This run uses the IHP SG13G2 PDK with a modified .lib file. The gates' delay, capacitance and power values were changed, so the results differ from those of the original IHP SG13G2. The other PDK files (.lef, .gds, wire RC) are unchanged.

===== src/rtl/mdu_pkg.sv =====
// mdu_pkg: shared constants for the multiply/divide unit.
//   - DIV_* : divider FSM state encodings (2-bit, legacy-compatible values)
//   - MDU_WIDTH_DEFAULT : default operand/result width
package mdu_pkg;

  localparam int MDU_WIDTH_DEFAULT = 32;

  localparam logic [1:0] DIV_IDLE = 2'b00;
  localparam logic [1:0] DIV_CALC = 2'b10;
  localparam logic [1:0] DIV_DONE = 2'b11;

endpackage


===== src/rtl/mdu_abs.sv =====
// mdu_abs: conditional two's-complement negate.
//   val : input value
//   neg : 1 = output -val, 0 = pass val through
//   res : result, same width as val
// Used both to take operand magnitudes and to restore result signs.
module mdu_abs
  import mdu_pkg::*;
#(
  parameter int WIDTH = MDU_WIDTH_DEFAULT
) (
  input  logic [WIDTH-1:0] val,
  input  logic             neg,
  output logic [WIDTH-1:0] res
);

  // Negate or pass through.
  always_comb begin
    if (neg) begin
      res = ~val + {{(WIDTH-1){1'b0}}, 1'b1};
    end else begin
      res = val;
    end
  end

endmodule


===== src/rtl/mdu_div.sv =====
// mdu_div: iterative restoring divider, signed (DIV) and unsigned (DIVU).
// Ports:
//   clk, rst_n            : clock, synchronous active-low reset
//   start_i, signed_i     : request / mode, sampled only in IDLE
//   cancel_i              : flush, aborts any operation and suppresses done_o
//   dividend_i, divisor_i : operands, latched on the accepting edge
//   ready_o               : high in IDLE
//   done_o                : one-cycle result-valid pulse (DONE state)
//   quotient_o, remainder_o, divzero_o : registered results, updated on DONE entry
// Configuration macro: MDU_DIV_ZERO_FAST_EN -- when defined, a zero divisor
// goes IDLE -> DONE directly instead of iterating WIDTH cycles.
module mdu_div
  import mdu_pkg::*;
#(
  parameter int WIDTH = MDU_WIDTH_DEFAULT
) (
  input  logic             clk,
  input  logic             rst_n,
  input  logic             start_i,
  input  logic             signed_i,
  input  logic             cancel_i,
  input  logic [WIDTH-1:0] dividend_i,
  input  logic [WIDTH-1:0] divisor_i,
  output logic             ready_o,
  output logic             done_o,
  output logic [WIDTH-1:0] quotient_o,
  output logic [WIDTH-1:0] remainder_o,
  output logic             divzero_o
);

  localparam int              CW       = $clog2(WIDTH) + 1;
  localparam logic [CW-1:0]   LAST_CNT = CW'(WIDTH - 1);
  localparam logic [CW-1:0]   CNT_ONE  = CW'(1);
  localparam logic [WIDTH-1:0] ALL_ONES = {WIDTH{1'b1}};
  localparam logic [WIDTH-1:0] ZERO_W   = {WIDTH{1'b0}};

  logic [1:0]       state_r;
  logic [CW-1:0]    cnt_r;
  logic [WIDTH-1:0] quot_r;       // dividend bits shift out MSB, quotient bits shift in LSB
  logic [WIDTH-1:0] rem_r;        // partial remainder (magnitude)
  logic [WIDTH-1:0] dvs_r;        // divisor magnitude
  logic [WIDTH-1:0] dvd_r;        // original dividend, returned as remainder on divide-by-zero
  logic             q_neg_r;
  logic             r_neg_r;
  logic             zero_r;
  logic [WIDTH-1:0] quotient_r;
  logic [WIDTH-1:0] remainder_r;
  logic             divzero_r;

  logic [WIDTH-1:0] dvd_mag_s;
  logic [WIDTH-1:0] dvs_mag_s;
  logic             dvs_zero_s;
  logic [WIDTH:0]   rem_shift_s;
  logic [WIDTH:0]   diff_s;
  logic             q_bit_s;
  logic [WIDTH-1:0] quot_next_s;
  logic [WIDTH-1:0] rem_next_s;
  logic [WIDTH-1:0] quot_fix_s;
  logic [WIDTH-1:0] rem_fix_s;

  // Magnitudes are plain WIDTH-bit unsigned, so the most-negative value maps to 2^(WIDTH-1).
  mdu_abs #(.WIDTH(WIDTH)) u_abs_dvd (
    .val (dividend_i),
    .neg (signed_i & dividend_i[WIDTH-1]),
    .res (dvd_mag_s)
  );

  mdu_abs #(.WIDTH(WIDTH)) u_abs_dvs (
    .val (divisor_i),
    .neg (signed_i & divisor_i[WIDTH-1]),
    .res (dvs_mag_s)
  );

  // Sign fix-up works on the final-iteration values so results latch on the DONE-entry edge.
  mdu_abs #(.WIDTH(WIDTH)) u_fix_quot (
    .val (quot_next_s),
    .neg (q_neg_r),
    .res (quot_fix_s)
  );

  mdu_abs #(.WIDTH(WIDTH)) u_fix_rem (
    .val (rem_next_s),
    .neg (r_neg_r),
    .res (rem_fix_s)
  );

  assign dvs_zero_s = (divisor_i == ZERO_W);

  // One restoring shift-subtract step; diff_s[WIDTH] set means the trial subtract borrowed.
  always_comb begin
    rem_shift_s = {rem_r, quot_r[WIDTH-1]};
    diff_s      = rem_shift_s - {1'b0, dvs_r};
    q_bit_s     = ~diff_s[WIDTH];
    if (q_bit_s) begin
      rem_next_s = diff_s[WIDTH-1:0];
    end else begin
      rem_next_s = rem_shift_s[WIDTH-1:0];
    end
    quot_next_s = {quot_r[WIDTH-2:0], q_bit_s};
  end

  // FSM, datapath and result registers.
  always_ff @(posedge clk) begin
    if (!rst_n) begin
      state_r     <= DIV_IDLE;
      cnt_r       <= {CW{1'b0}};
      quot_r      <= ZERO_W;
      rem_r       <= ZERO_W;
      dvs_r       <= ZERO_W;
      dvd_r       <= ZERO_W;
      q_neg_r     <= 1'b0;
      r_neg_r     <= 1'b0;
      zero_r      <= 1'b0;
      quotient_r  <= ZERO_W;
      remainder_r <= ZERO_W;
      divzero_r   <= 1'b0;
    end else begin
      case (state_r)
        DIV_IDLE: begin
          if (start_i && !cancel_i) begin
            quot_r  <= dvd_mag_s;
            rem_r   <= ZERO_W;
            dvs_r   <= dvs_mag_s;
            dvd_r   <= dividend_i;
            q_neg_r <= signed_i & (dividend_i[WIDTH-1] ^ divisor_i[WIDTH-1]);
            r_neg_r <= signed_i & dividend_i[WIDTH-1];
            zero_r  <= dvs_zero_s;
            cnt_r   <= {CW{1'b0}};
`ifdef MDU_DIV_ZERO_FAST_EN
            if (dvs_zero_s) begin
              state_r     <= DIV_DONE;
              quotient_r  <= ALL_ONES;
              remainder_r <= dividend_i;
              divzero_r   <= 1'b1;
            end else begin
              state_r <= DIV_CALC;
            end
`else
            state_r <= DIV_CALC;
`endif
          end else begin
            state_r <= DIV_IDLE;
          end
        end
        DIV_CALC: begin
          if (cancel_i) begin
            state_r <= DIV_IDLE;
          end else begin
            quot_r <= quot_next_s;
            rem_r  <= rem_next_s;
            cnt_r  <= cnt_r + CNT_ONE;
            if (cnt_r == LAST_CNT) begin
              state_r <= DIV_DONE;
              if (zero_r) begin
                quotient_r  <= ALL_ONES;
                remainder_r <= dvd_r;
                divzero_r   <= 1'b1;
              end else begin
                quotient_r  <= quot_fix_s;
                remainder_r <= rem_fix_s;
                divzero_r   <= 1'b0;
              end
            end else begin
              state_r <= DIV_CALC;
            end
          end
        end
        DIV_DONE: begin
          state_r <= DIV_IDLE;
        end
        default: begin
          state_r <= DIV_IDLE;
        end
      endcase
    end
  end

  assign ready_o     = (state_r == DIV_IDLE);
  // A cancel in the DONE cycle must hide the pulse in that same cycle.
  assign done_o      = (state_r == DIV_DONE) & ~cancel_i;
  assign quotient_o  = quotient_r;
  assign remainder_o = remainder_r;
  assign divzero_o   = divzero_r;

endmodule


===== config.mk =====
export PLATFORM = ihp-sg13g2
export DESIGN_NAME = mdu_div
export DESIGN_NICKNAME = d
export VERILOG_FILES = /design/src/rtl/mdu_pkg.sv /design/src/rtl/mdu_abs.sv /design/src/rtl/mdu_div.sv
export SDC_FILE = /design/constraint.sdc
export NUM_CORES = 1
export LEC_CHECK = 0
export BUFFER_PORTS_ARGS = -buffer_cell sg13g2_buf_2
export CAP_MARGIN = 30
export CORE_ASPECT_RATIO = 0.9
export CORE_MARGIN = 24
export CORE_UTILIZATION = 50
export DETAILED_ROUTE_END_ITERATION = 8
export LIB_FILES = /design/modified/sg13g2_stdcell_typ_1p20V_25C.lib
export MAX_ROUTING_LAYER = Metal4
export PLACE_DENSITY = 0.67
export SKIP_LAST_GASP = 1
export SLEW_MARGIN = 10
export SYNTH_ARGS = -nofsm -noshare
export SYNTH_HDL_FRONTEND = slang
export SYNTH_SLANG_ARGS = --single-unit

===== constraint.sdc =====
create_clock -name clk -period 3.8 [get_ports clk]
set_clock_uncertainty 0.1 [all_clocks]
set_input_delay 0.19 -clock clk [delete_from_list [all_inputs] [get_ports clk]]
set_output_delay 0.19 -clock clk [all_outputs]
set_load 0.02 [all_outputs]

===== ihp-sg13g2_excerpts/config.mk =====
# Some lines of ihp-sg13g2/config.mk
# The design's config.mk overrides what is set with ?=.
export DONT_USE_CELLS += \
sg13g2_lgcp_1 \
sg13g2_sighold \
sg13g2_slgcp_1 \
sg13g2_dfrbp_2
export IO_PLACER_V ?= Metal2
export IO_PLACER_H ?= Metal3
export MIN_ROUTING_LAYER    ?= Metal2
export MAX_ROUTING_LAYER    ?= Metal5

===== ihp-sg13g2_excerpts/tech.lef =====
# Some lines of ihp-sg13g2/lef/sg13g2_tech.lef
LAYER Metal2
  TYPE ROUTING ;
  DIRECTION VERTICAL ;
  PITCH 0.48 ;
  WIDTH 0.20 ;
END Metal2
LAYER Metal3
  TYPE ROUTING ;
  DIRECTION HORIZONTAL ;
  PITCH 0.42 ;
  WIDTH 0.20 ;
END Metal3
LAYER Metal4
  TYPE ROUTING ;
  DIRECTION VERTICAL ;
  PITCH 0.48 ;
  WIDTH 0.20 ;
END Metal4
LAYER Metal5
  TYPE ROUTING ;
  DIRECTION HORIZONTAL ;
  PITCH 0.42 ;
  WIDTH 0.20 ;
END Metal5
# Some lines of ihp-sg13g2/lef/sg13g2_stdcell.lef
SITE CoreSite
  CLASS CORE ;
  SIZE 0.48 BY 3.78 ;
END CoreSite

===== ihp-sg13g2_excerpts/setRC.tcl =====
# Some lines of ihp-sg13g2/setRC.tcl
# kohm/um and pF/um, for estimates until the routed wires are extracted.
set_layer_rc -layer Metal2 -resistance 2.53519E-03 -capacitance 1.69121E-04
set_layer_rc -layer Metal3 -resistance 1.54329E-03 -capacitance 1.82832E-04
set_layer_rc -layer Metal4 -resistance 6.31424E-04 -capacitance 1.66454E-04
set_layer_rc -layer Metal5 -resistance 6.84051E-04 -capacitance 8.57431E-05
set_wire_rc -signal -resistance 2.07259E-03 -capacitance 1.73072E-04
set_wire_rc -clock -resistance 2.48603E-03 -capacitance 1.44812E-04

===== ihp-sg13g2_excerpts/modified/cells.lib =====
/* modified .lib: these are not the original PDK's values */
/* An excerpt, not the whole library; the values are the modified ones that the flow read. It holds,
   for a selection of cell families, the type with the most instances after synthesis of run 1. It
   also covers part of the worst setup path after layout of run 1. Some of that path's arcs have
   their delay table, with only the index points near the path's slews and loads. Further tables are
   examples, with their first few index points only. Everything else is left out. */
/* /design/modified/sg13g2_stdcell_typ_1p20V_25C.lib (modified) */
library (sg13g2_stdcell_typ_1p20V_25C) {
  delay_model : table_lookup;
  capacitive_load_unit (1,pf);
  leakage_power_unit : "1pW";
  time_unit : "1ns";
  voltage_unit : "1V";
  input_threshold_pct_fall : 50;
  input_threshold_pct_rise : 50;
  nom_voltage : 1.2;
  output_threshold_pct_fall : 50;
  output_threshold_pct_rise : 50;
  slew_lower_threshold_pct_fall : 20;
  slew_lower_threshold_pct_rise : 20;
  slew_upper_threshold_pct_fall : 80;
  slew_upper_threshold_pct_rise : 80;
  power_lut_template (POWER_7x7ds1) {
    variable_1 : input_transition_time;
    variable_2 : total_output_net_capacitance;
  }
  lu_table_template (TIMING_DELAY_7x7ds1) {
    variable_1 : input_net_transition;
    variable_2 : total_output_net_capacitance;
  }
  power_lut_template (passive_POWER_7x1ds1) {
    variable_1 : input_transition_time;
  }
  cell (sg13g2_a21oi_1) {
    area : 9.072;
    cell_leakage_power : 179.729;
    pin (Y) {
      direction : "output";
      function : "!((A1*A2)+B1)";
      internal_power () {
        related_pin : "B1";
        rise_power (POWER_7x7ds1) {
          index_1 ("0.0186, 0.0966, 0.174");
          index_2 ("0.001, 0.0234");
          values ( \
            "0.00196225, 0.00235377", \
            "0.00191024, 0.00213601", \
            "0.00204499, 0.00206903" \
          );
        }
      }
    }
    pin (A1) {
      direction : "input";
      capacitance : 0.00271253;
    }
    pin (A2) {
      direction : "input";
      capacitance : 0.00274454;
    }
    pin (B1) {
      direction : "input";
      capacitance : 0.00259046;
    }
  }
  cell (sg13g2_a21oi_2) {
    area : 14.5152;
    pin (Y) {
      direction : "output";
      function : "!((A1*A2)+B1)";
      timing () {
        related_pin : "A1";
        timing_sense : negative_unate;
        timing_type : combinational;
        cell_fall (TIMING_DELAY_7x7ds1) {
          index_1 ("0.0186, 0.0966");
          index_2 ("0.001, 0.0468");
          values ( \
            "0.0209348, 0.0775048", \
            "0.0369599, 0.101883" \
          );
        }
      }
    }
    pin (A1) {
      direction : "input";
      capacitance : 0.00523174;
    }
    pin (A2) {
      direction : "input";
      capacitance : 0.00547225;
    }
    pin (B1) {
      direction : "input";
      capacitance : 0.0050761;
    }
  }
  cell (sg13g2_and2_1) {
    area : 9.072;
    cell_leakage_power : 200.911;
    pin (X) {
      direction : "output";
      function : "(A*B)";
    }
    pin (A) {
      direction : "input";
      capacitance : 0.00249171;
    }
    pin (B) {
      direction : "input";
      capacitance : 0.0024854;
    }
  }
  cell (sg13g2_and4_1) {
    area : 14.5152;
    pin (X) {
      direction : "output";
      function : "(A*B*C*D)";
      timing () {
        related_pin : "D";
        timing_sense : positive_unate;
        timing_type : combinational;
        cell_rise (TIMING_DELAY_7x7ds1) {
          index_1 ("0.0186, 0.0966");
          index_2 ("0.001, 0.0234");
          values ( \
            "0.099165, 0.157986", \
            "0.119009, 0.178102" \
          );
        }
      }
    }
    pin (A) {
      direction : "input";
      capacitance : 0.00232237;
    }
    pin (B) {
      direction : "input";
      capacitance : 0.00244587;
    }
    pin (C) {
      direction : "input";
      capacitance : 0.00244137;
    }
    pin (D) {
      direction : "input";
      capacitance : 0.00244917;
    }
  }
  cell (sg13g2_buf_1) {
    area : 7.2576;
    cell_leakage_power : 182.023;
    pin (X) {
      direction : "output";
      function : "A";
      timing () {
        related_pin : "A";
        timing_sense : positive_unate;
        timing_type : combinational;
        cell_fall (TIMING_DELAY_7x7ds1) {
          index_1 ("0.0186, 0.0966");
          index_2 ("0.0234, 0.039");
          values ( \
            "0.0981808, 0.129924", \
            "0.129344, 0.161147" \
          );
        }
      }
    }
    pin (A) {
      direction : "input";
      capacitance : 0.002535;
    }
  }
  cell (sg13g2_dfrbpq_1) {
    area : 48.9888;
    cell_leakage_power : 1026.14;
    pin (Q) {
      direction : "output";
      function : "IQ";
      timing () {
        related_pin : "CLK";
        timing_sense : non_unate;
        timing_type : rising_edge;
        cell_rise (TIMING_DELAY_7x7ds1) {
          index_1 ("0.0186, 0.0966");
          index_2 ("0.001, 0.0234");
          values ( \
            "0.118797, 0.168383", \
            "0.147351, 0.197374" \
          );
        }
      }
    }
    pin (CLK) {
      direction : "input";
      capacitance : 0.00293586;
      internal_power () {
        rise_power (passive_POWER_7x1ds1) {
          index_1 ("0.0186, 0.0966, 0.174");
          values ( \
            "0.00640714, 0.00618309, 0.0061984" \
          );
        }
      }
    }
    pin (D) {
      direction : "input";
      capacitance : 0.0015048;
    }
    pin (RESET_B) {
      direction : "input";
      capacitance : 0.00539186;
    }
    ff (IQ,IQN) {
      clear : "RESET_B'";
      clocked_on : "CLK";
      next_state : "D";
    }
  }
  cell (sg13g2_inv_1) {
    area : 5.4432;
    cell_leakage_power : 91.3546;
    pin (Y) {
      direction : "output";
      function : "!(A)";
      timing () {
        related_pin : "A";
        timing_sense : negative_unate;
        timing_type : combinational;
        cell_fall (TIMING_DELAY_7x7ds1) {
          index_1 ("0.0966, 0.174");
          index_2 ("0.001, 0.0234");
          values ( \
            "0.0353189, 0.104886", \
            "0.0448621, 0.135187" \
          );
        }
      }
    }
    pin (A) {
      direction : "input";
      capacitance : 0.00240866;
    }
  }
  cell (sg13g2_mux2_1) {
    area : 18.144;
    cell_leakage_power : 497.605;
    pin (X) {
      direction : "output";
      function : "(!S*A0)+(S*A1)";
      timing () {
        related_pin : "A0";
        timing_sense : positive_unate;
        timing_type : combinational;
        cell_rise (TIMING_DELAY_7x7ds1) {
          index_1 ("0.0186, 0.0966, 0.174");
          index_2 ("0.001, 0.0234, 0.039");
          values ( \
            "0.049768, 0.0942547, 0.122218", \
            "0.0721395, 0.116836, 0.14486", \
            "0.0873632, 0.132622, 0.160736" \
          );
        }
      }
    }
    pin (A0) {
      direction : "input";
      capacitance : 0.00247469;
    }
    pin (A1) {
      direction : "input";
      capacitance : 0.0025673;
    }
    pin (S) {
      direction : "input";
      capacitance : 0.00449478;
    }
  }
  cell (sg13g2_nand2_1) {
    area : 7.2576;
    cell_leakage_power : 160.054;
    pin (Y) {
      direction : "output";
      function : "!(A*B)";
    }
    pin (A) {
      direction : "input";
      capacitance : 0.00297251;
    }
    pin (B) {
      direction : "input";
      capacitance : 0.00306746;
    }
  }
  cell (sg13g2_nand3_1) {
    area : 9.072;
    pin (Y) {
      direction : "output";
      function : "!(A*B*C)";
      timing () {
        related_pin : "A";
        timing_sense : negative_unate;
        timing_type : combinational;
        cell_fall (TIMING_DELAY_7x7ds1) {
          index_1 ("0.0186, 0.0966, 0.174");
          index_2 ("0.0234, 0.039, 0.0648");
          values ( \
            "0.145997, 0.221378, 0.3458", \
            "0.175836, 0.251646, 0.376364", \
            "0.204386, 0.281697, 0.406648" \
          );
        }
      }
    }
    pin (A) {
      direction : "input";
      capacitance : 0.00296616;
    }
    pin (B) {
      direction : "input";
      capacitance : 0.00309977;
    }
    pin (C) {
      direction : "input";
      capacitance : 0.00306855;
    }
  }
  cell (sg13g2_nor2_1) {
    area : 7.2576;
    cell_leakage_power : 155.896;
    pin (Y) {
      direction : "output";
      function : "!(A+B)";
      internal_power () {
        related_pin : "B";
        rise_power (POWER_7x7ds1) {
          index_1 ("0.0186, 0.0966, 0.174");
          index_2 ("0.001, 0.0234, 0.039");
          values ( \
            "0.0015888, 0.00188597, 0.00188775", \
            "0.00152947, 0.00170581, 0.00173107", \
            "0.00163907, 0.00169008, 0.00170362" \
          );
        }
      }
    }
    pin (A) {
      direction : "input";
      capacitance : 0.00255417;
    }
    pin (B) {
      direction : "input";
      capacitance : 0.00245201;
    }
  }
  cell (sg13g2_nor3_1) {
    area : 9.072;
    pin (Y) {
      direction : "output";
      function : "!(A+B+C)";
      timing () {
        related_pin : "B";
        timing_sense : negative_unate;
        timing_type : combinational;
        cell_fall (TIMING_DELAY_7x7ds1) {
          index_1 ("0.0966, 0.174");
          index_2 ("0.001, 0.0234");
          values ( \
            "0.0466455, 0.103669", \
            "0.0599642, 0.133312" \
          );
        }
      }
    }
    pin (A) {
      direction : "input";
      capacitance : 0.00252922;
    }
    pin (B) {
      direction : "input";
      capacitance : 0.0025387;
    }
    pin (C) {
      direction : "input";
      capacitance : 0.00243496;
    }
  }
  cell (sg13g2_o21ai_1) {
    area : 9.072;
    cell_leakage_power : 334.33;
    pin (Y) {
      direction : "output";
      function : "!((A1+A2)*B1)";
      timing () {
        related_pin : "A1";
        timing_sense : negative_unate;
        timing_type : combinational;
        cell_rise (TIMING_DELAY_7x7ds1) {
          index_1 ("0.0186, 0.0966, 0.174, 0.3294");
          index_2 ("0.001, 0.0234, 0.039, 0.0648");
          values ( \
            "0.0568153, 0.190083, 0.281336, 0.431815", \
            "0.0810461, 0.217627, 0.309121, 0.459813", \
            "0.0968014, 0.2412, 0.333029, 0.483899", \
            "0.119153, 0.284343, 0.380027, 0.53258" \
          );
        }
      }
    }
    pin (A1) {
      direction : "input";
      capacitance : 0.00354013;
    }
    pin (A2) {
      direction : "input";
      capacitance : 0.00350763;
    }
    pin (B1) {
      direction : "input";
      capacitance : 0.00337011;
    }
  }
  cell (sg13g2_or3_1) {
    area : 12.7008;
    cell_leakage_power : 171.911;
    pin (X) {
      direction : "output";
      function : "(A+B+C)";
    }
    pin (A) {
      direction : "input";
      capacitance : 0.00295742;
    }
    pin (B) {
      direction : "input";
      capacitance : 0.0028815;
    }
    pin (C) {
      direction : "input";
      capacitance : 0.00273951;
    }
  }
  cell (sg13g2_or4_1) {
    area : 14.5152;
    pin (X) {
      direction : "output";
      function : "(A+B+C+D)";
      timing () {
        related_pin : "C";
        timing_sense : positive_unate;
        timing_type : combinational;
        cell_fall (TIMING_DELAY_7x7ds1) {
          index_1 ("0.0186, 0.0966");
          index_2 ("0.001, 0.0234, 0.039");
          values ( \
            "0.108055, 0.16437, 0.191537", \
            "0.124712, 0.181443, 0.208499" \
          );
        }
      }
    }
    pin (A) {
      direction : "input";
      capacitance : 0.00295015;
    }
    pin (B) {
      direction : "input";
      capacitance : 0.00284675;
    }
    pin (C) {
      direction : "input";
      capacitance : 0.0028094;
    }
    pin (D) {
      direction : "input";
      capacitance : 0.00271581;
    }
  }
  cell (sg13g2_tiehi) {
    area : 7.2576;
    cell_leakage_power : 85.9378;
    pin (L_HI) {
      direction : "output";
      function : "1";
    }
  }
  cell (sg13g2_xnor2_1) {
    area : 14.5152;
    cell_leakage_power : 239.563;
    pin (Y) {
      direction : "output";
      function : "!(A^B)";
      timing () {
        related_pin : "A";
        timing_sense : non_unate;
        timing_type : combinational;
        cell_rise (TIMING_DELAY_7x7ds1) {
          index_1 ("0.0186, 0.0966, 0.174");
          index_2 ("0.001, 0.0234");
          values ( \
            "0.0380773, 0.13049", \
            "0.0573565, 0.153008", \
            "0.069333, 0.172457" \
          );
        }
      }
    }
    pin (A) {
      direction : "input";
      capacitance : 0.00567801;
    }
    pin (B) {
      direction : "input";
      capacitance : 0.00513919;
    }
  }
}

The following results are with the modified .lib, not the original.
## After elaboration in Yosys (flattened, before gate mapping)

Cells that the tools add are included.

- Flip-flop bits (word level): 204
- Bits of input ports: 69
- Output and inout port bits: 67
- Logic and storage cells: 63

- Add/subtract/negate cells: 6
- Equal/unequal tests: 5
- Mux-type cells: 21
- Bitwise gates (word level): 11
- Reductions and logical operators: 8

Operator list:

| kind | count |
|---|---|
| $mux W32 | 11 |
| $add A32 B1 Y32 const B | 4 |
| $not A32 Y32 | 4 |
| $pmux W32 S2 | 2 |
| $sub A33 B32 Y33 | 1 |
| $logic_not A32 Y1 | 1 |
| $mux W6 | 2 |
| $pmux W6 S2 | 1 |
| $add A6 B1 Y6 const B | 1 |
| $eq A6 B5 Y1 const B | 1 |
| $reduce_and A3 Y1 | 2 |
| $and A1 B1 Y1 | 4 |
| $eq A2 B2 Y1 const B | 2 |
| $mux W2 | 2 |
| $pmux W2 S2 | 1 |
| $logic_not A2 Y1 | 1 |
| $mux W1 | 2 |
| $ne A2 B1 Y1 const B | 1 |
| $ne A2 B2 Y1 const B | 1 |
| $not A1 Y1 | 2 |
| $reduce_and A2 Y1 | 1 |
| $reduce_bool A2 Y1 | 1 |
| $logic_and A1 B1 Y1 | 1 |
| $logic_not A1 Y1 | 1 |
| $xor A1 B1 Y1 | 1 |

## Longest topological paths before layout

Gate-level depths: netlist of run 1.

- Word-level depth: 6
- Depth in mapped cells: 25
- Depth with buffers taken out: 14

## Hierarchy

Synthesis of run 1 repeated with hierarchy kept, for this count alone.

- Cell total of the unflattened synthesis: 1804
- Area total of the unflattened synthesis: 26655.0 um^2

Modules (own cells, without submodules):

| module | instances | cells an instance | area an instance (um^2) | seq. area each (um^2) |
|---|---|---|---|---|
| mdu_div | 1 | 1412 | 22191.6 | 9993.7 |
| mdu_abs | 4 | 98 | 1115.9 | 0.0 |

## Worst setup path after synthesis of run 1

No wires, ideal clock.

- Path kind: flip-flop to flip-flop
- Start: reg dvs_r[0]
- End: reg remainder_r[31] (netlist: remainder_o[31])
- Setup time: 97 ps
- Data arrival time: 2018 ps
- Required time: 3603 ps
- Slack: 1586 ps
- Stages on the path, launching flop included: 24
- Buffers on the path: 9
- Clock period less this slack: 2214 ps
- Cells stage by stage: dfrbpq_1 buf_8 nor2b_2 buf_8 and4_1 buf_4 nor3_1 o21ai_1 buf_4 a21o_2 buf_8 a21oi_2 buf_8 or2_1 buf_8 o21ai_1 nand3_1 buf_4 or4_1 or4_1 buf_4 nor4_2 mux2_1 nand4_1

- Word-level cells in the longest chain between the ends: 6

RTL lines:

| what | RTL line | text |
|---|---|---|
| start: declaration | mdu_div.sv:41 | `logic [WIDTH-1:0] dvs_r;` |
| start signal: assignment | mdu_div.sv:123 | `dvs_r <= dvs_mag_s;` |
| $sub A33 B32 Y33 (*) | mdu_div.sv:92 | `diff_s = rem_shift_s - {1'b0, dvs_r};` |
| $mux W32 (*) | mdu_div.sv:94 | `if (q_bit_s) begin` |
| $not A32 Y32 | mdu_abs.sv:19 | `res = ~val + {{(WIDTH-1){1'b0}}, 1'b1};` |
| $add A32 B1 Y32 | mdu_abs.sv:19 |  |
| $mux W32 (*) | mdu_abs.sv:18 | `if (neg) begin` |
| $mux W32 (*) | mdu_div.sv:154 | `if (zero_r) begin` |
| end signal: assignment | mdu_div.sv:156 | `remainder_r <= dvd_r;` |
| end signal: assignment | mdu_div.sv:160 | `remainder_r <= rem_fix_s;` |
| end: declaration | mdu_div.sv:47 | `logic [WIDTH-1:0] remainder_r;` |

Every way passes the cells marked *; elsewhere a longest branch is shown, timed or not.
A chain may end at the register's enable or synchronous reset.

## Final worst setup path of run 1

- Start: reg dvs_r[1]
- End: reg remainder_r[27] (netlist: remainder_o[27])

Same word-level chain as after synthesis.

## Cells and area after synthesis of run 1, for the excerpt's cell types

Cells by type:

| library cell | count | area of all instances (um^2) |
|---|---|---|
| nor2_1 | 263 | 1908.7 |
| dfrbpq_1 | 204 | 9993.7 |
| a21oi_1 | 189 | 1714.6 |
| buf_1 | 181 | 1313.6 |
| nand2_1 | 179 | 1299.1 |
| o21ai_1 | 164 | 1487.8 |
| xnor2_1 | 112 | 1625.7 |
| nor3_1 | 87 | 789.3 |
| inv_1 | 81 | 440.9 |
| nand3_1 | 43 | 390.1 |
| and2_1 | 26 | 235.9 |
| or3_1 | 20 | 254.0 |
| mux2_1 | 10 | 181.4 |
| or4_1 | 10 | 145.2 |
| and4_1 | 9 | 130.6 |
| a21oi_2 | 1 | 14.5 |
| tiehi | 1 | 7.3 |
| other types (18) | 478 | 5726.5 |
| all cells | 2058 | 27659.0 |

## Slew, load and delay along the final worst setup path of run 1

With extracted wires. A load is pins plus wire; the timer also models wire resistance, so a delay can differ from the table's value at that load.

- Path kind: flip-flop to flip-flop
- Clock arrival at the launching flip-flop: 0.2836 ns

Arcs:

| library cell | arc | edge in and out | wire delay to the input (ns) | slew at the input (ns) | output load (pF) | arc delay (ns) | output arrival (ns) |
|---|---|---|---|---|---|---|---|
| dfrbpq_1 | CLK->Q | rise->rise | 0.0000 | 0.0223 | 0.0202 | 0.1627 | 0.4463 |
| buf_1 | A->X | rise->rise | 0.0001 | 0.0680 | 0.0342 | 0.1516 | 0.5980 |
| inv_1 | A->Y | rise->fall | 0.0002 | 0.1318 | 0.0103 | 0.0725 | 0.6707 |
| a221oi_1 | B2->Y | fall->rise | 0.0001 | 0.0518 | 0.0156 | 0.1452 | 0.8160 |
| nor3_1 | B->Y | rise->fall | 0.0001 | 0.1466 | 0.0071 | 0.0735 | 0.8897 |
| o21ai_1 | A1->Y | fall->rise | 0.0001 | 0.0471 | 0.0338 | 0.2609 | 1.1507 |
| a21o_2 | A1->X | rise->rise | 0.0008 | 0.3018 | 0.0242 | 0.1309 | 1.2823 |
| a21oi_2 | A1->Y | rise->fall | 0.0002 | 0.0409 | 0.0356 | 0.0697 | 1.3522 |
| or2_1 | A->X | fall->fall | 0.0006 | 0.0701 | 0.0309 | 0.1262 | 1.4790 |
| buf_1 | A->X | fall->fall | 0.0005 | 0.0699 | 0.0366 | 0.1448 | 1.6243 |
| o21ai_1 | A1->Y | fall->rise | 0.0002 | 0.1080 | 0.0164 | 0.1782 | 1.8027 |
| nand3_1 | A->Y | rise->fall | 0.0002 | 0.1641 | 0.0314 | 0.2403 | 2.0431 |
| or4_1 | A->X | fall->fall | 0.0005 | 0.2279 | 0.0294 | 0.2242 | 2.2678 |
| or4_1 | C->X | fall->fall | 0.0009 | 0.0796 | 0.0197 | 0.1681 | 2.4368 |
| nor2_1 | A->Y | fall->rise | 0.0002 | 0.0654 | 0.0298 | 0.1914 | 2.6284 |
| or3_1 | B->X | rise->rise | 0.0008 | 0.2177 | 0.0035 | 0.0940 | 2.7232 |
| and4_1 | D->X | rise->rise | 0.0000 | 0.0207 | 0.0022 | 0.1030 | 2.8262 |

- Data arrival time: 2.8262 ns
- Required time: 3.8901 ns
- Slack: 1.0638 ns

The following results are with the modified .lib, not the original.
==> results of run 1 <==
critical path, cell delays in order, from the launching register on:
cell and delay [ns]:
dfrbpq_1 0.16, buf_1 0.15, inv_1 0.07, a221oi_1 0.15, nor3_1 0.07, o21ai_1 0.26, a21o_2 0.13, a21oi_2 0.07
or2_1 0.13, buf_1 0.14, o21ai_1 0.18, nand3_1 0.24, or4_1 0.22, or4_1 0.17, nor2_1 0.19, or3_1 0.09
and4_1 0.10
flip-flops by register name, summed over array words and instances (netlist names):
register and count:
q_neg_r 1, dvd_r 32, state_r 2, dvs_r 32, remainder_o 32, quotient_o 32, zero_r 1, rem_r 32
r_neg_r 1, divzero_o 1, cnt_r 6, quot_r 32
metal layers:
| metal | track usage | vias up | wire, um |
|---|---|---|---|
| Metal2 | 0.250 | 6660 | 32700 |
| Metal1 | - | 7516 | - |
| Metal3 | 0.162 | 418 | 28000 |
| Metal5 | - | - | 0 |
| Metal4 | 0.00220 | 0 | 2220 |
cell families (layout without fill, tap and decap cells):
kind of cell,count (synthesis),count (layout),synth area share
buffers and inverters,333,463,0.0941
DFF,204,204,0.361
xor gates and xnor gates,182,182,0.0955
muxes,10,10,0.00656
other,1,204,0.000262
and+or+nand+nor,855,855,0.270
AOI/OAI and AO/OA,473,473,0.172
cell usage in the layout (no fill, tap or decap), drive strengths merged:
cell type    count
dlygate4sd3     53
tiehi          204
a21o            22
and4             9
mux2            10
nand3           43
nand4           28
nor2b           53
a21oi          190
xnor2          112
nand2b          63
dfrbpq         204
nand3b          12
or4             10
buf            329
a221oi          57
nor2           263
a22oi           40
o21ai          164
or3             20
nor3            90
nand2          179
or2             19
inv             81
xor2            70
and3            15
and2            26
nor4            25
path summary, 6_finish.rpt:
path,start,endpoint
worst max-delay path,dvs_r[1],remainder_o[27]
worst min-delay path,divisor_i[11],dvs_r[11]
worst max register to register,dvs_r[1],remainder_o[27]
worst min register to register,dvd_r[8],dvd_r[8]
area by class of cell:
type                       instances  area [um^2]
inverter                          81          441
fill                            3103        22700
timing repair buffer             348         3250
clock buffer                      34         1410
tie                              204         1480
multi-input combinational       1520        15100
sequential                       204         9990
power groups by stage:
| stage | clock network, mW | registers (mW) | logic (mW) |
|---|---|---|---|
| final | 1.97 | 1.78 | 0.658 |
| after floorplan | 0 | 1.76 | 0.505 |
| after CTS | 1.99 | 1.78 | 0.644 |
| after global placement | 0 | 1.80 | 0.591 |
| after detailed placement | 0 | 1.80 | 0.602 |
| after global routing | 2.06 | 1.79 | 0.733 |
through the flow:
stage | total power [mW] | std cells
2_1_floorplan | 2.27 | 2261
3_3_place_gp | 2.39 | 2304
3_5_place_dp | 2.40 | 2304
4_1_cts | 4.42 | 2391
5_1_grt | 4.59 | 2391
6_report | 4.41 | 2391
==> insert_results.sql, run 1 <==
INSERT INTO impl_metrics (metric_group, metric, value, unit) VALUES
('placement', 'placement.io_buffers', '135', ''),
('timing', 'grt_setup_unrepaired', 'no', ''),
('critical_path', 'startpoint_type', 'flop', ''),
('critical_path', 'worst-r2r-setup-slack', '1.06', 'ns'),
('placement', 'dp_worst_setup_slack', '1.15', 'ns'),
('timing', 'worst_slack_on_hold_paths', '0.0214', 'ns'),
('timing', 'timing.final.max_slew_violations', '0', ''),
('cts', 'post_cts_resize_count', '0', ''),
('cts', 'cts_root_buffer', 'buf_8', ''),
('cts', 'cts_tree', 'built', ''),
('floorplan', 'rows', '58', ''),
('timing', 'timing.slew.headroom', '0.766', ''),
('yosys', 'syn-instance-count', '2058', ''),
('cells_and_area', 'final_area', '31600', 'um^2'),
('timing', 'finalCritPeriodShare', '0.720', ''),
('yosys', 'synth_top_area_share', '0.361', ''),
('floorplan', 'die_width', '296', 'um'),
('cells_and_area', 'antenna-diode-count', '0', ''),
('hold_path', 'hold-path-cell-count', '4', ''),
('drt', 'vias', '14600', ''),
('run', 'timing.max_cap.violations', '0', ''),
('timing', 'finalWorstPathRequiredPeriod', '2.74', 'ns'),
('drt', 'totalWireLength', '62900', 'um'),
('power_and_ir_drop', 'p_per_area', '140', 'nW/um^2'),
('floorplan', 'die-area', '80200', 'um^2'),
('global_route', 'first_global_vias', '14700', ''),
('global_route', 'first_pass_grt_wire_length', '98600', 'um'),
('cts', 'cts.htree.levels', '2', ''),
('power_and_ir_drop', 'power_switching_share', '0.265', ''),
('power_and_ir_drop', 'leakagePower', '2420', 'nW'),
('critical_path', 'worst_r2r_path_depth', '16', ''),
('power_and_ir_drop', 'p_int', '3.24', 'mW'),
('run_status', 'outcome', 'finished clean', ''),
('yosys', 'most_repeated_cell_in_the_gate_level_netlist_after_synthesis', 'nor2_1', ''),
('cells_and_area', 'synthToLayoutAreaGrowth', '14.4', '%'),
('power_and_ir_drop', 'power.ir.vdd_worst', '12.5', 'mV'),
('global_route', 'globalRouteOverflowTotal', '0', ''),
('cells_and_area', 'fraction_of_final_layout_cells_sized_beyond_drive_strength_1', '0.0795', ''),
('cts', 'clkSlewWorstSetupHoldPaths', '0.03', 'ns'),
('critical_path', 'timing.setup.critical_path_class', 'flop to flop', ''),
('yosys', 'yosysWarnings', '1', ''),
('yosys', 'synth_cell_type_count', '35', ''),
('cts', 'clock_path_buffers', '3', ''),
('yosys', 'post_synth_instance_area', '27700', 'um^2'),
('drt', 'wire_per_inst', '26.3', 'um'),
('critical_path', 'end_kind', 'flop', ''),
('timing', 'fanout_violations', '0', ''),
('cts', 'cts.sink_count', '204', ''),
('power_and_ir_drop', 'seqPwrFrac', '0.404', ''),
('hold_path', 'hold_path_class', 'input pin to flop', ''),
('power_and_ir_drop', 'clockPowerShare', '0.447', ''),
('placement', 'gp_congestion', '0.671', ''),
('drt', 'routed_via_density', '6.10', ''),
('timing', 'max_freq', '0.365', 'GHz'),
('yosys', 'netlist.top_cell.by_area', 'dfrbpq_1', ''),
('cts', 'cts_buffers', '31', ''),
('global_route', 'grt_start_max_net_pins', '9', ''),
('floorplan', 'design.portCount', '136', ''),
('cts', 'post_cts.repair.setup_buffers', '0', ''),
('global_route', 'grt_antenna_before_repair', '0', ''),
('placement', 'place_area', '29400', 'um^2'),
('drt', 'detailedRoute.firstPassIterationCount', '5', ''),
('yosys', 'synth.yosys.seq_area_share', '0.361', ''),
('drt', 'drtAntennaViolNets', '0', ''),
('cts', 'cts.hold.buffers_added', '53', ''),
('placement', 'hpwl', '50600', 'um'),
('yosys', 'yosys-top-cells-count', 'nor2_1, dfrbpq_1, a21oi_1', ''),
('timing', 'report.final.setup_viol', '0', ''),
('timing', 'fin_tns_setup', '0', 'ns'),
('power_and_ir_drop', 'combinationalPowerShare', '0.149', ''),
('floorplan', 'floorplan.initialDensity', '0.509', '');
Power figures use the tool's default switching activity.
==> run 2: changes to the inputs <==
ABC_AREA = 1   (was not set)
PLACE_DENSITY = 0.68   (was 0.67)
clock period = 2.8 ns   (was 3.8 ns; I/O delays follow)
The following results are with the modified .lib, not the original.
==> run 2 against run 1 <==
Against the previous run:
- the run now ends with negative setup slack unresolved
- count of clock-buffer cells in the layout is the same
- synthesized cell count fell by 19%
- maximum frequency shrank 6.6%
- final cell count fell by 4.9%
- setup slack got worse by 1.2 ns
- critical path type unchanged
- largest cell class unchanged
- highest routed layer unchanged
==> insert_results.sql, run 2 <==
INSERT INTO impl_metrics (metric_group, metric, value, unit) VALUES
('run_status', 'outcome', 'complete, but fails checks', ''),
('run_status', 'failed_checks', 'negative setup slack', ''),
('yosys', 'most_repeated_cell_in_the_gate_level_netlist_after_synthesis', 'a21oi_1', ''),
('yosys', 'synth.yosys.seq_area_share', '0.434', ''),
('drt', 'wire_per_inst', '23.4', 'um'),
('drt', 'vias', '12700', ''),
('global_route', 'grt_start_max_net_pins', '9', ''),
('yosys', 'synth_top_area_share', '0.434', ''),
('drt', 'routed-wl-metal4', '1630', 'um'),
('cells_and_area', 'antenna-diode-count', '0', ''),
('yosys', 'syn-instance-count', '1663', ''),
('yosys', 'synth_cell_type_count', '35', ''),
('drt', 'top_layer_used', 'Metal4', ''),
('run', 'timing.max_cap.violations', '0', ''),
('power_and_ir_drop', 'p_per_area', '201', 'nW/um^2'),
('drt', 'routedLengthmetal2', '28500', 'um'),
('floorplan', 'die-area', '68900', 'um^2'),
('yosys', 'netlist.top_cell.by_area', 'dfrbpq_1', ''),
('floorplan', 'die_width', '274', 'um'),
('cells_and_area', 'finish.net_count', '2342', ''),
('drt', 'routed_wl_metal3', '23100', 'um'),
('cells_and_area', 'final_area', '29900', 'um^2'),
('yosys', 'synthTopCellsByArea', 'dfrbpq_1, a21oi_1, nor2_1', ''),
('power_and_ir_drop', 'design_power_total', '5.99', 'mW'),
('yosys', 'synthesis.area_per_instance', '13.8', 'um^2'),
('power_and_ir_drop', 'power.ir.vdd_worst', '6.53', 'mV'),
('global_route', 'first_global_vias', '12800', ''),
('timing', 'fanout_violations', '0', ''),
('cts', 'clock_path_buffers', '3', ''),
('critical_path', 'critical_path.startpoint', 'quot_r[31]', ''),
('yosys', 'synth.ff_latch_count', '204', ''),
('cells_and_area', 'n_fill_cell', '2392', ''),
('timing', 'timing.slew.headroom', '0.841', ''),
('drt', 'routed_via_density', '5.59', ''),
('cts', 'clock_latency', '0.29', 'ns'),
('timing', 'final.setup.worst_slack', '-0.128', 'ns'),
('critical_path', 'startpoint_type', 'flop', ''),
('cts', 'cts_root_buffer', 'buf_8', ''),
('critical_path', 'critPathMaxFanout', '4', ''),
('timing', 'max_freq', '0.342', 'GHz'),
('cts', 'clkSlewWorstSetupHoldPaths', '0.03', 'ns'),
('cells_and_area', 'fraction_of_final_layout_cells_sized_beyond_drive_strength_1', '0.124', ''),
('floorplan', 'floorplan.initialDensity', '0.508', ''),
('cts', 'cts_buffers', '31', ''),
('critical_path', 'cp_endpoint', 'quotient_o[5]', ''),
('floorplan', 'n_tap_cell', '0', ''),
('critical_path', 'timing.critical_path.slowest_stage_cell', 'dfrbpq_2', ''),
('floorplan', 'die-height', '252', 'um'),
('critical_path', 'max_stage_delay', '0.14', 'ns'),
('timing', 'grt_setup_unrepaired', 'yes', ''),
('cells_and_area', 'layout.cells.non_filler', '2274', ''),
('global_route', 'first_pass_grt_wire_length', '82400', 'um'),
('placement', 'place_inst', '2116', ''),
('cts', 'cts.htree.levels', '2', ''),
('critical_path', 'regToRegStartpoint', 'quot_r[31]', ''),
('cells_and_area', 'layout.cells.most_common', 'a21oi_1', ''),
('timing', 'report.final.setup_viol', '6', ''),
('cells_and_area', 'synthToLayoutAreaGrowth', '29.8', '%'),
('cells_and_area', 'final_util', '0.659', ''),
('cts', 'cts.sink_count', '204', ''),
('critical_path', 'critical_register_to_register_path_endpoint', 'quotient_o[5]', ''),
('cts', 'cts_tree', 'built', ''),
('timing', 'tightestPinTransition', '0.398', 'ns'),
('placement', 'placement.io_buffers', '135', ''),
('placement', 'place_area', '26600', 'um^2'),
('drt', 'drc', '0', ''),
('placement', 'hpwl', '41600', 'um'),
('critical_path', 'worst_r2r_path_depth', '50', ''),
('drt', 'drtAntennaViolNets', '0', ''),
('cells_and_area', 'final_cell_mix', 'a21oi_1, buf_1, nor2_1', ''),
('critical_path', 'path_common_cell', 'buf_1', ''),
('drt', 'drt_iter0_markers', '704', ''),
('timing', 'finalWorstPathRequiredPeriod', '2.93', 'ns'),
('yosys', 'yosys-top-cells-count', 'a21oi_1, nor2_1, dfrbpq_1', ''),
('timing', 'timing_hold_violations_final', '0', ''),
('yosys', 'yosysWarnings', '1', ''),
('yosys', 'post_synth_instance_area', '23000', 'um^2'),
('timing', 'timing.final.max_slew_violations', '0', ''),
('critical_path', 'worst-r2r-setup-slack', '-0.13', 'ns'),
('critical_path', 'timing.setup.critical_path_class', 'flop to flop', ''),
('global_route', 'grt_antenna_before_repair', '0', ''),
('critical_path', 'critPathRequiredTime', '2.90', 'ns'),
('timing', 'worst_slack_on_hold_paths', '0.0245', 'ns'),
('floorplan', 'rows', '53', ''),
('power_and_ir_drop', 'leakagePower', '1760', 'nW'),
('global_route', 'globalRouteOverflowTotal', '0', ''),
('global_route', 'groute.usage.overall', '0.136', ''),
('floorplan', 'core-area', '45300', 'um^2'),
('timing', 'finalCritPeriodShare', '1.05', ''),
('timing', 'fin_tns_setup', '-0.349', 'ns'),
('yosys', 'synth_flop_cell', 'dfrbpq_1', ''),
('critical_path', 'timing.critical_path.arrival', '3.03', 'ns'),
('critical_path', 'end_kind', 'flop', ''),
('drt', 'totalWireLength', '53200', 'um'),
('drt', 'detailedRoute.firstPassIterationCount', '4', ''),
('placement', 'dp_worst_setup_slack', '0.000971', 'ns'),
('hold_path', 'hold_path_class', 'input pin to flop', ''),
('floorplan', 'design.portCount', '136', ''),
('placement', 'gp_congestion', '0.664', '');
run 2: power by group:
part           total, mW  switching (mW)  internal, mW
clock               2.67           0.942          1.73
combinational      0.897           0.528         0.368
sequential          2.42          0.0567          2.37
total               5.99            1.53          4.47
run 2: worst min-delay path by stage:
stage	startpoint	endpoint	slack [ns]	cells after the start
finish	dividend_i[1]	quot_r[3]	0.02	6
global route	dividend_i[1]	quot_r[3]	0.02	6
CTS	dividend_i[1]	quot_r[3]	0.007	6
detailed placement	dvd_r[24]	dvd_r[24]	0.10	2
global placement	dvd_r[24]	dvd_r[24]	0.10	2
floorplan	dvd_r[11]	dvd_r[11]	0.09	2
run 2: logic make-up (layout without fill, tap and decap cells):
group	Yosys count	count (layout)	share of synthesized area
xor+xnor	125	125	0.0789
buf+inv	308	716	0.0835
other cells	1	204	0.000315
simple gates	471	471	0.166
flops	204	204	0.434
compound gates	554	554	0.237
run 2: timing repair:
item                       in CTS  in global routing
hold endpoints to repair       88                  0
setup endpoints to repair       0                 36
hold buffers                   82                  0
setup buffers                   0                 42
resized for setup               0                 49
run 2: worst max-delay path, delay by kind of cell (launching register included):
| family | cells | cell delay (ns) |
|---|---|---|
| and+or+nand+nor | 10 | 0.49 |
| AOI/OAI and AO/OA | 15 | 0.63 |
| buffers and inverters | 23 | 1.36 |
| DFF | 1 | 0.14 |
| xor gates and xnor gates | 2 | 0.16 |
run 2: area by class of cell:
class | instances | area [um^2] | area share
Sequential cell | 204 | 10000 | 0.335
Inverter | 211 | 1170 | 0.0393
Tie cell | 204 | 1480 | 0.0496
Multi-Input combinational cell | 1150 | 11300 | 0.379
Clock buffer | 34 | 1410 | 0.0473
Timing Repair Buffer | 471 | 4490 | 0.150
run 2: per-layer routing:
metal   vias up  global-route usage
Metal3      256               0.155
Metal5        -                   -
Metal1     6739                   -
Metal4        0            0.000508
Metal2     5717               0.248
